<file path="src/rtl/mont_exp_ctrl.sv">
// rtl/mont_exp_ctrl.sv - Montgomery modular exponentiation sequencer (square-and-always-multiply)
module mont_exp_ctrl #(
    parameter int WORD_WIDTH = 32,
    parameter int EXP_WIDTH  = 32
) (
    input  logic                  clk,
    input  logic                  reset_n,
    input  logic                  start,
    input  logic [WORD_WIDTH-1:0] m,
    input  logic [WORD_WIDTH-1:0] base_mont,
    input  logic [WORD_WIDTH-1:0] one_mont,
    input  logic [EXP_WIDTH-1:0]  exponent,
    output logic                  busy,
    output logic                  done,
    output logic                  err,
    output logic [WORD_WIDTH-1:0] result,
    output logic                  mm_enable,
    output logic [WORD_WIDTH-1:0] mm_x,
    output logic [WORD_WIDTH-1:0] mm_y,
    output logic [WORD_WIDTH-1:0] mm_m,
    output logic [WORD_WIDTH:0]   mm_R,
    input  logic                  mm_done,
    input  logic [WORD_WIDTH-1:0] mm_result
);

    localparam int IDX_W = (EXP_WIDTH > 1) ? $clog2(EXP_WIDTH) : 1;

    typedef enum logic [2:0] {
        S_IDLE,
        S_SQ_ISSUE,
        S_SQ_WAIT,
        S_MUL_ISSUE,
        S_MUL_WAIT,
        S_CONV_ISSUE,
        S_CONV_WAIT,
        S_DONE
    } state_t;

    state_t                r_state;
    state_t                w_next;
    logic [WORD_WIDTH-1:0] r_m;
    logic [WORD_WIDTH-1:0] r_base;
    logic [EXP_WIDTH-1:0]  r_exp;
    logic [WORD_WIDTH-1:0] r_acc;
    logic [IDX_W-1:0]      r_idx;
    logic [WORD_WIDTH-1:0] r_result;
    logic                  r_err;

    assign mm_R   = {1'b1, {WORD_WIDTH{1'b0}}};
    assign mm_m   = r_m;
    assign result = r_result;
    assign err    = r_err;

    // State register; reset aborts any multiplier operation in flight
    always_ff @(posedge clk or negedge reset_n) begin
        if (!reset_n) begin
            r_state <= S_IDLE;
        end else begin
            r_state <= w_next;
        end
    end

    // Next state and decoded outputs; operands are held steady across each issue/wait pair
    always_comb begin
        w_next    = r_state;
        busy      = (r_state != S_IDLE);
        done      = 1'b0;
        mm_enable = 1'b0;
        mm_x      = r_acc;
        mm_y      = r_acc;
        case (r_state)
            S_IDLE: begin
                if (start) begin
                    w_next = m[0] ? S_SQ_ISSUE : S_DONE;
                end
            end
            S_SQ_ISSUE: begin
                mm_enable = 1'b1;
                w_next    = S_SQ_WAIT;
            end
            S_SQ_WAIT: begin
                if (mm_done) begin
                    w_next = S_MUL_ISSUE;
                end
            end
            S_MUL_ISSUE: begin
                mm_enable = 1'b1;
                mm_y      = r_base;
                w_next    = S_MUL_WAIT;
            end
            S_MUL_WAIT: begin
                mm_y = r_base;
                if (mm_done) begin
                    w_next = (r_idx == '0) ? S_CONV_ISSUE : S_SQ_ISSUE;
                end
            end
            S_CONV_ISSUE: begin
                mm_enable = 1'b1;
                mm_y      = WORD_WIDTH'(1);
                w_next    = S_CONV_WAIT;
            end
            S_CONV_WAIT: begin
                mm_y = WORD_WIDTH'(1);
                if (mm_done) begin
                    w_next = S_DONE;
                end
            end
            S_DONE: begin
                done   = 1'b1;
                w_next = S_IDLE;
            end
            default: begin
                w_next = S_IDLE;
            end
        endcase
    end

    // Datapath: operand capture, accumulator updates (multiply product kept only for set exponent bits), result
    always_ff @(posedge clk or negedge reset_n) begin
        if (!reset_n) begin
            r_m      <= '0;
            r_base   <= '0;
            r_exp    <= '0;
            r_acc    <= '0;
            r_idx    <= '0;
            r_result <= '0;
            r_err    <= 1'b0;
        end else begin
            case (r_state)
                S_IDLE: begin
                    if (start) begin
                        if (m[0]) begin
                            r_m    <= m;
                            r_base <= base_mont;
                            r_exp  <= exponent;
                            r_acc  <= one_mont;
                            r_idx  <= IDX_W'(EXP_WIDTH - 1);
                            r_err  <= 1'b0;
                        end else begin
                            r_err    <= 1'b1;
                            r_result <= '0;
                        end
                    end
                end
                S_SQ_WAIT: begin
                    if (mm_done) begin
                        r_acc <= mm_result;
                    end
                end
                S_MUL_WAIT: begin
                    if (mm_done) begin
                        if (r_exp[r_idx]) begin
                            r_acc <= mm_result;
                        end
                        if (r_idx != '0) begin
                            r_idx <= r_idx - 1'b1;
                        end
                    end
                end
                S_CONV_WAIT: begin
                    if (mm_done) begin
                        r_result <= mm_result;
                    end
                end
                default: begin
                end
            endcase
        end
    end

endmodule

</file>
<file path="config.mk">
export PLATFORM = ihp-sg13g2
export DESIGN_NAME = mont_exp_ctrl
export DESIGN_NICKNAME = d
export VERILOG_FILES = /design/src/rtl/mont_exp_ctrl.sv
export SDC_FILE = /design/constraint.sdc
export NUM_CORES = 1
export LEC_CHECK = 0
export BUFFER_PORTS_ARGS = -buffer_cell sg13g2_buf_4
export CAP_MARGIN = 20
export CORE_MARGIN = 25
export CORE_UTILIZATION = 54
export DETAILED_ROUTE_END_ITERATION = 8
export HOLD_SLACK_MARGIN = 0.1
export PLACE_DENSITY = 0.88
export SYNTH_ARGS = -nofsm -noshare
export SYNTH_HDL_FRONTEND = slang
export SYNTH_SLANG_ARGS = --single-unit
</file>
<file path="constraint.sdc">
create_clock -name clk -period 2.2 [get_ports clk]
set_input_delay 0.44 -clock clk [delete_from_list [all_inputs] [get_ports clk]]
set_output_delay 0.44 -clock clk [all_outputs]
set_load 0.005 [all_outputs]
</file>
==> metrics.csv, run 1 <==
stage;metric;value;unit
finish;fillCellCount;914;
finish;nets;1178;
grt;grt_pass1_wl;53.69;mm
finish;drive_above_1_share;36.04;%
routing;wl_metal3;15.95;mm
routing;drt-initial-drc-count;400;
run_status;violations;fanout limit;
floorplan;dieHeight;212.2;microns
routing;ant_nets;0;
routing;wl_metal2;21.14;mm
setup_path;r2r-end;mm_x[4]$_DFFE_PN0P_;
synth;syn_area;14210;sq um
setup_path;cp_max_fo;6;
grt;grt_remaining_overflow;0;
timing;relSlewSlack;88.47;%
synth;synth_cells;621;
setup_path;critPathCaptureType;output port;
run;max_cap_viol_count;0;
routing;dr.pass1.iters;4;
setup_path;endpoint;mm_y[25];
run_status;outcome;finished, violations left;
placement;dp_slack;336.8;ps
floorplan;core_area;25680;sq um
setup_path;rr_startpoint;r_idx[2]$_DFFE_PN0P_;
grt;antenna_found_initial;0;
clock_tree;clock-root-buffer;buf_8;
routing;via_per_inst;5.785;
synth;synth.distinct_cells;32;
clock_tree;clock_latency;370;ps
setup_path;r2r_slack;290;ps
timing;worst_pin_slew;289.2;ps
timing;setup-tns-final;0;ps
clock_tree;cts_buffers;49;
placement;dp_hpwl;30.32;mm
grt;grt_max_degree;17;
min_path;hp-class;in -> reg;
clock_tree;clock_tree.htree_level_count;5;
routing;route.metal4.wl;568;microns
clock_tree;clk_pin_slew_worst_paths;30;ps
timing;grt_setup_unrepaired;false;
pwr;peakVddDrop;11.75;mV
setup_path;arrival;1540;ps
routing;top_layer_used;Metal4;
grt;track_usage;10.95;%
floorplan;fp.dieW;212.2;microns
setup_path;required;1760;ps
routing;wl;37.65;mm
placement;place.gp.congestion;0.6005;
synth;ys_seq_elements;169;
timing;slew_viol_final;0;
setup_path;crit_type;reg -> out;
finish;num_antenna_cells;0;
finish;area_growth;41.26;%
setup_path;reg2regPathDepth;9;
placement;port_buffers;295;
floorplan;dieArea;45030;sq um
timing;timing.final.ws_setup;220.5;ps
synth;ys_seq_area_share;58.28;%
timing;period_share;89.98;%
floorplan;initial_core_util;55.33;%
pwr;p_per_area;754.3;nW/um^2
timing;drv_fanout;1;
grt;grt_pass1_vias;6451;
routing;vias;5906;
timing;report.final.setup_viol;0;
synth;yosysWarningCount;1;
floorplan;io_pins;329;
setup_path;cp-startpoint;r_state[1]$_DFFE_PN0P_;
routing;drcViolationCount;0;
routing;wl_per_cell;36.88;microns
clock_tree;cts_tree;built;
pwr;p_leak;0.5665;uW
timing;post-route-min-period;1980;ps
clock_tree;cts_max_path_buffers;3;
clock_tree;ctsResizeCount;0;
timing;hold-worst-slack;249.0;ps
synth;synth_area_per_cell;22.88;sq um
timing;skew;6.322;ps
timing;fmax;0.5052;GHz
timing;hold_violations;0;
floorplan;taps;0;
setup_path;cp-start-kind;flip-flop;
floorplan;rows;42;
clock_tree;cts_sinks;169;
-- worst min path at each step --
| stage | from | to | slack [ps] | cells past startpoint |
|---|---|---|---|---|
| 5_1_grt | mm_result[2] | result[2]$_DFFE_PN0P_ | 220 | 3 |
| 3_3_place_gp | mm_m[0]$_DFFE_PN0P_ | mm_m[0]$_DFFE_PN0P_ | 280 | 1 |
| 4_1_cts | mm_result[2] | result[2]$_DFFE_PN0P_ | 230 | 3 |
| 2_1_floorplan | err$_DFFE_PN0P_ | err$_DFFE_PN0P_ | 270 | 2 |
| 6_report | mm_result[3] | result[3]$_DFFE_PN0P_ | 250 | 3 |
| 3_5_place_dp | mm_m[0]$_DFFE_PN0P_ | mm_m[0]$_DFFE_PN0P_ | 280 | 1 |
-- state kept, by name, indices dropped and copies added, names as in the netlist --
register  flops
mm_m         32
result       32
r_state       3
r_base       32
err           1
mm_x         32
r_idx         5
r_exp        32
-- cell type report --
cell class	instances	area (sq um)	area share, %
flip-flops and latches	169	8279	41.25
repair buffers	383	4964	24.73
multi-input cells	307	4648	23.16
clock buffers	49	1504	7.494
inverters	71	386.5	1.926
tie cells	33	239.5	1.193
clock inverters	9	48.99	0.2441
-- placed cells by master, fill, tap and decap left out, drive strengths merged, types with 2 or more instances in the layout --
cell	instances
a221oi	2
nand2b	4
nand3	4
mux4	6
mux2	166
nor3	4
and2	2
nand2	16
nor4	5
inv	80
dfrbpq	169
nand3b	2
o21ai	9
nor2b	3
xnor2	4
a21oi	6
tielo	32
buf	432
nor2	8
a22oi	64
-- cell families after synthesis --
logic type      Yosys count  share of synthesized area, %
buf+inv                 143                         8.915
compound gates           82                         6.139
other cells               2                        0.1022
simple gates             49                         3.308
xor+xnor                  4                        0.4087
flops                   169                         58.28
mux                     172                         22.85
-- per-stage QoR --
step | util (%) | instances | total power [uW] | area [sq um]
2_1_floorplan | - | 652 | 9439 | 14430
3_3_place_gp | 71.85 | 957 | 11770 | 18450
3_5_place_dp | 71.85 | 957 | 11910 | 18450
4_1_cts | 78.13 | 1020 | 15210 | 20060
5_1_grt | 78.15 | 1021 | 15800 | 20070
6_report | 78.15 | 1021 | 15140 | 20070
-- layer usage --
layer   up-vias  track usage [%]
Metal1     3040                -
Metal2     2773            28.40
Metal3       93            16.53
Metal4        0           0.1657
Metal5        -                0
-- Yosys cell counts --
library cell  number  area, sq um
nor4_1             2        21.77
nor2_1             5        36.29
or2_1              1        9.072
buf_4             14        203.2
nand3_1            4        36.29
nor3_1             4        36.29
nor2_2             3        32.66
mux2_1           163         2957
nand2b_2           1        14.52
and2_1             2        18.14
a21oi_1            6        54.43
buf_16             5        226.8
nor4_2             3        65.32
a21o_1             1        12.70
nand2b_1           3        27.22
nand2_2            1        10.89
xnor2_1            4        58.06
buf_2              9        81.65
buf_1             41        297.6
nand3b_1           2        25.40
nand2_1           15        108.9
a22oi_1           64        694.3
tiehi              1        7.258
tielo              1        7.258
dfrbpq_1         169         8279
o21ai_1            9        81.65
mux4_1             6        228.6
buf_8              3        70.76
nor2b_1            3        27.22
a221oi_1           2        29.03
inv_1             71        386.5
mux2_2             3        59.88
-- power breakdown --
group          internal, uW  switching, uW
clock                  2170            994
sequential             6200            685
combinational          3110           1990
total                 11500           3670
-- timing repair --
action	in CTS	in global routing
setup buffers	5	1
hold buffers	0	0
setup endpoints to repair	9	1
pin swaps	2	1
-- worst max-delay path, cell delays in order (launching register included) --
cell	delay [ps]
dfrbpq_1	240
nand2_1	160
o21ai_1	120
buf_2	110
buf_2	110
buf_1	160
a22oi_1	120
inv_1	60
buf_4	100
Power figures use the tool's default switching activity.
==> run 2: changes to the inputs <==
PLACE_DENSITY = 0.95   (was 0.88)
==> metrics.csv, run 2 (synthesized netlist as in run 1, its figures left out) <==
stage;metric;value;unit;change
run_status;violations;fanout limit;;
pwr;p_per_area;758.8;nW/um^2;+0.59%
floorplan;io_pins;329;;unchanged
floorplan;dieHeight;212.2;microns;unchanged
placement;port_buffers;295;;unchanged
routing;wl_metal3;16.80;mm;+5.3%
floorplan;fp.dieW;212.2;microns;unchanged
timing;drv_fanout;1;;unchanged
finish;final_cell_mix;buf_4, dfrbpq_1, mux2_1;;
routing;drt-initial-drc-count;364;;-9.0%
timing;skew;9.032;ps;+2.710 ps
grt;grt_remaining_overflow;0;;unchanged
clock_tree;clock-root-buffer;buf_8;;
routing;wl_metal2;21.04;mm;-0.45%
run_status;outcome;finished, violations left;;
floorplan;taps;0;;unchanged
grt;grt_pass1_wl;55.58;mm;+3.5%
timing;grt_setup_unrepaired;false;;
timing;slew_viol_final;0;;unchanged
clock_tree;cts_max_path_buffers;3;;unchanged
finish;finish.instance_area;20120;sq um;+0.24%
floorplan;initial_core_util;55.33;%;unchanged
grt;grt_max_degree;17;;unchanged
timing;report.final.setup_viol;0;;unchanged
finish;nets;1179;;+0.085%
pwr;peakVddDrop;6.505;mV;-45%
finish;area_growth;41.60;%;
routing;dr.pass1.iters;5;;+1
clock_tree;cts_buffers;49;;unchanged
timing;setup-tns-final;0;ps;unchanged
placement;postPlaceCellArea;18550;sq um;+0.55%
clock_tree;cts_sinks;169;;unchanged
setup_path;cp-start-kind;flip-flop;;
timing;hold_violations;0;;unchanged
grt;antenna_found_initial;0;;unchanged
routing;ant_nets;0;;unchanged
placement;place.gp.congestion;0.5959;;-0.77%
setup_path;required;1760;ps;about the same
routing;vias;6138;;+3.9%
clock_tree;clock_tree.htree_level_count;5;;unchanged
placement;dp_hpwl;31.06;mm;+2.4%
timing;relSlewSlack;84.84;%;-3.6 points
floorplan;core_area;25680;sq um;unchanged
clock_tree;cts_tree;built;;
min_path;hp-class;in -> reg;;
pwr;p_leak;0.5790;uW;+2.2%
run;max_cap_viol_count;0;;unchanged
timing;post-route-min-period;2095;ps;+115.9 ps
grt;grt_pass1_vias;6583;;+2.0%
clock_tree;clock_latency;370;ps;about the same
routing;via_per_inst;6.006;;+3.8%
timing;worst_pin_slew;380.0;ps;+90.86 ps
setup_path;arrival;1660;ps;+120 ps
finish;final_common_cell;buf_4;;
setup_path;crit_type;reg -> out;;
floorplan;dieArea;45030;sq um;unchanged
timing;period_share;95.24;%;+5.3 points
routing;wl;39.16;mm;+4.0%
grt;track_usage;11.36;%;+0.41 points
routing;wl_per_cell;38.32;microns;+3.9%
floorplan;rows;42;;unchanged
finish;drive_above_1_share;35.81;%;-0.23 points
setup_path;cp_max_fo;8;;+2
routing;route.metal4.wl;1.324;mm;+130%
timing;fmax;0.4772;GHz;-5.5%
routing;drcViolationCount;0;;unchanged
setup_path;critPathCaptureType;output port;;
finish;num_antenna_cells;0;;unchanged
clock_tree;clk_pin_slew_worst_paths;30;ps;about the same
run 2: changes by cell type in the layout (fill, tap and decap cells not counted):
cell   change
buf_1      +3
buf_2      -7
buf_4      +3
buf_8      +2
run 2: metrics by stage:
step	total power [uW]	setup slack, ps	hold WS, ps	utilization, %	std cells
floorplan	9439	883.5	270.2	-	652
global placement	11840	453.9	280.8	72.25	963
detailed placement	12030	364.1	296.8	72.25	963
CTS	15300	59.77	227.9	78.32	1022
global route	15920	3.791	220.0	78.35	1022
finish	15270	104.6	251.0	78.35	1022
run 2: final timing paths:
| path | from | to | slack [ps] | cells past startpoint |
|---|---|---|---|---|
| max reg2reg | r_idx[2]$_DFFE_PN0P_ | mm_x[7]$_DFFE_PN0P_ | 350 | 9 |
| min | mm_result[11] | result[11]$_DFFE_PN0P_ | 250 | 3 |
| max | r_state[0]$_DFFE_PN0P_ | mm_y[15] | 100 | 8 |
| max in group asynchronous | reset_n | r_exp[7]$_DFFE_PN0P_ | 1170 | 4 |
| min reg2reg | mm_m[0]$_DFFE_PN0P_ | mm_m[0]$_DFFE_PN0P_ | 300 | 1 |
| min in group asynchronous | reset_n | r_exp[8]$_DFFE_PN0P_ | 300 | 1 |
run 2: layout make-up:
| class | count | area (sq um) |
|---|---|---|
| tie cells | 33 | 239.5 |
| flip-flops and latches | 169 | 8279 |
| multi-input cells | 307 | 4648 |
| fillers | 853 | 5561 |
| repair buffers | 384 | 5013 |
| clock buffers | 49 | 1504 |
| inverters | 71 | 386.5 |
| clock inverters | 9 | 48.99 |
run 2: routing by layer:
| layer | global-route usage (%) | up-vias | share of wire [%] |
|---|---|---|---|
| Metal5 | 0 | - | 0 |
| Metal4 | 0.3411 | 0 | 3.4 |
| Metal3 | 17.47 | 206 | 43 |
| Metal2 | 28.90 | 2900 | 54 |
| Metal1 | - | 3032 | - |
run 2: what timing repair did:
action | in CTS | in global routing
pin swaps | 1 | 0
setup endpoints to repair | 2 | 16
hold buffers | 0 | 0
resized for setup | 0 | 3
setup buffers | 1 | 0
run 2: where the power goes:
part,internal (uW),switching [uW]
Clock,2170,993
Combinational,3110,2080
Sequential,6200,711
run 2: worst max-delay path, stage by stage, from the launching register on:
cell and delay [ps]:
dfrbpq_1 200, nor2_2 160, nand2_2 140, o21ai_1 80, buf_1 240, buf_2 200
a22oi_1 120, inv_1 60, buf_4 90
==> run 3: changes to the inputs <==
MAX_ROUTING_LAYER = Metal4   (was default)
==> metrics.csv, run 3 (synthesized netlist as in run 1, its figures left out) <==
stage;metric;value;unit;change
run_status;outcome;finished, violations left;;
run_status;violations;fanout limit;;
setup_path;cp_max_fo;7;;-1
routing;via_per_inst;6.049;;+0.72%
timing;report.final.setup_viol;0;;unchanged
clock_tree;cts_sinks;169;;unchanged
run;max_cap_viol_count;0;;unchanged
clock_tree;cts_max_path_buffers;3;;unchanged
finish;num_antenna_cells;0;;unchanged
routing;vias;6182;;+0.72%
grt;grt_remaining_overflow;0;;unchanged
grt;track_usage;15.77;%;+4.4 points
routing;drcViolationCount;0;;unchanged
setup_path;crit_type;reg -> out;;
clock_tree;clock-root-buffer;buf_8;;
routing;wl;39.14;mm;about the same
grt;grt_pass1_vias;6617;;+0.52%
placement;place.gp.congestion;0.7480;;+26%
routing;wl_per_cell;38.30;microns;about the same
floorplan;dieHeight;212.2;microns;unchanged
timing;fmax;0.4761;GHz;-0.23%
timing;hold-worst-slack;250.4;ps;-0.6060 ps
floorplan;core_area;25680;sq um;unchanged
clock_tree;cts_tree;built;;
timing;drv_fanout;1;;unchanged
timing;period_share;95.47;%;+0.22 points
timing;worst_pin_slew;370.5;ps;-9.514 ps
floorplan;io_pins;329;;unchanged
timing;hold_violations;0;;unchanged
min_path;hp-class;in -> reg;;
floorplan;fp.dieW;212.2;microns;unchanged
min_path;hold_depth;3;;unchanged
grt;grt_max_degree;17;;unchanged
floorplan;dieArea;45030;sq um;unchanged
finish;drive_above_1_share;35.81;%;unchanged
timing;setup-tns-final;0;ps;unchanged
finish;final_common_cell;buf_4;;
routing;dr.pass1.iters;5;;unchanged
finish;area_growth;41.60;%;unchanged
clock_tree;clk_pin_slew_worst_paths;30;ps;about the same
finish;fillCellCount;853;;unchanged
finish;final_core_util;78.35;%;unchanged
finish;nets;1179;;unchanged
timing;post-route-min-period;2100;ps;+4.870 ps
setup_path;reg2regPathDepth;9;;unchanged
grt;grt_pass1_wl;55.76;mm;+0.32%
clock_tree;clock_latency;370;ps;about the same
setup_path;arrival;1660;ps;about the same
floorplan;taps;0;;unchanged
placement;dp_slack;364.1;ps;unchanged
floorplan;rows;42;;unchanged
floorplan;initial_core_util;55.33;%;unchanged
placement;dp_hpwl;31.06;mm;unchanged
setup_path;cp-start-kind;flip-flop;;
pwr;peakVddDrop;6.590;mV;+1.3%
clock_tree;clock_tree.htree_level_count;5;;unchanged
pwr;p_per_area;759.2;nW/um^2;about the same
timing;skew;8.375;ps;-0.6567 ps
setup_path;required;1760;ps;about the same
timing;relSlewSlack;85.22;%;+0.38 points
placement;port_buffers;295;;unchanged
finish;finish.instance_area;20120;sq um;unchanged
clock_tree;cts_buffers;49;;unchanged
timing;slew_viol_final;0;;unchanged
placement;postPlaceCellArea;18550;sq um;unchanged
pwr;p_leak;0.5790;uW;unchanged
setup_path;critPathCaptureType;output port;;
finish;final_cell_mix;buf_4, dfrbpq_1, mux2_1;;
clock_tree;postCtsHoldBufs;0;;unchanged
timing;timing.final.ws_setup;99.75;ps;-4.870 ps
routing;ant_nets;0;;unchanged
grt;antenna_found_initial;0;;unchanged
timing;grt_setup_unrepaired;false;;
routing;drt-initial-drc-count;392;;+7.7%
run 3: cell counts in the layout (fill, tap and decap cells not counted):
No cell type changed its count.
run 3: repair_timing:
item                                    4_1_cts  5_1_grt
endpoints found under the setup margin        2       17
setup buffers                                 1        0
resized for setup                             0        3
pin swaps                                     1        0
run 3: critical path: stages, from the launching register on:
cell and delay (ps):
dfrbpq_1 200, nor2_2 160, nand2_2 140, o21ai_1 80, buf_1 240, buf_1 180, a22oi_1 110, inv_1 80
buf_4 110
run 3: final cells by class:
type	count	area, sq um	area share, %
clock buffer	49	1504	7.476
sequential	169	8279	41.15
multi-input combinational	307	4648	23.10
tie	33	239.5	1.190
inverter	71	386.5	1.921
timing repair buffer	384	5013	24.92
clock inverter	9	48.99	0.2435
run 3: worst paths after layout:
check | slack (ps) | endpoint | startpoint
worst min register to register | 300 | mm_m[0]$_DFFE_PN0P_ | mm_m[0]$_DFFE_PN0P_
min in group asynchronous | 300 | r_exp[8]$_DFFE_PN0P_ | reset_n
worst max-delay path | 100 | mm_y[9] | r_state[0]$_DFFE_PN0P_
worst min-delay path | 250 | result[11]$_DFFE_PN0P_ | mm_result[11]
worst max register to register | 350 | mm_x[7]$_DFFE_PN0P_ | r_idx[2]$_DFFE_PN0P_
max in group asynchronous | 1170 | r_exp[7]$_DFFE_PN0P_ | reset_n
run 3: routing by layer:
metal | GRT usage, % | vias up | routed length, microns
Metal4 | 0.3021 | 0 | 1363
Metal3 | 17.38 | 214 | 16840
Metal5 | - | - | 0
Metal1 | - | 3039 | -
Metal2 | 29.16 | 2929 | 20940
run 3: per-stage QoR:
stage,cells,total power (uW)
6_report,1022,15270
5_1_grt,1022,15930
4_1_cts,1022,15300
3_5_place_dp,963,12030
3_3_place_gp,963,11840
2_1_floorplan,652,9439
run 3: power by group:
group / internal, uW / switching, uW
clock: 2170 / 992
combinational: 3110 / 2080
sequential: 6200 / 719
total: 11500 / 3790
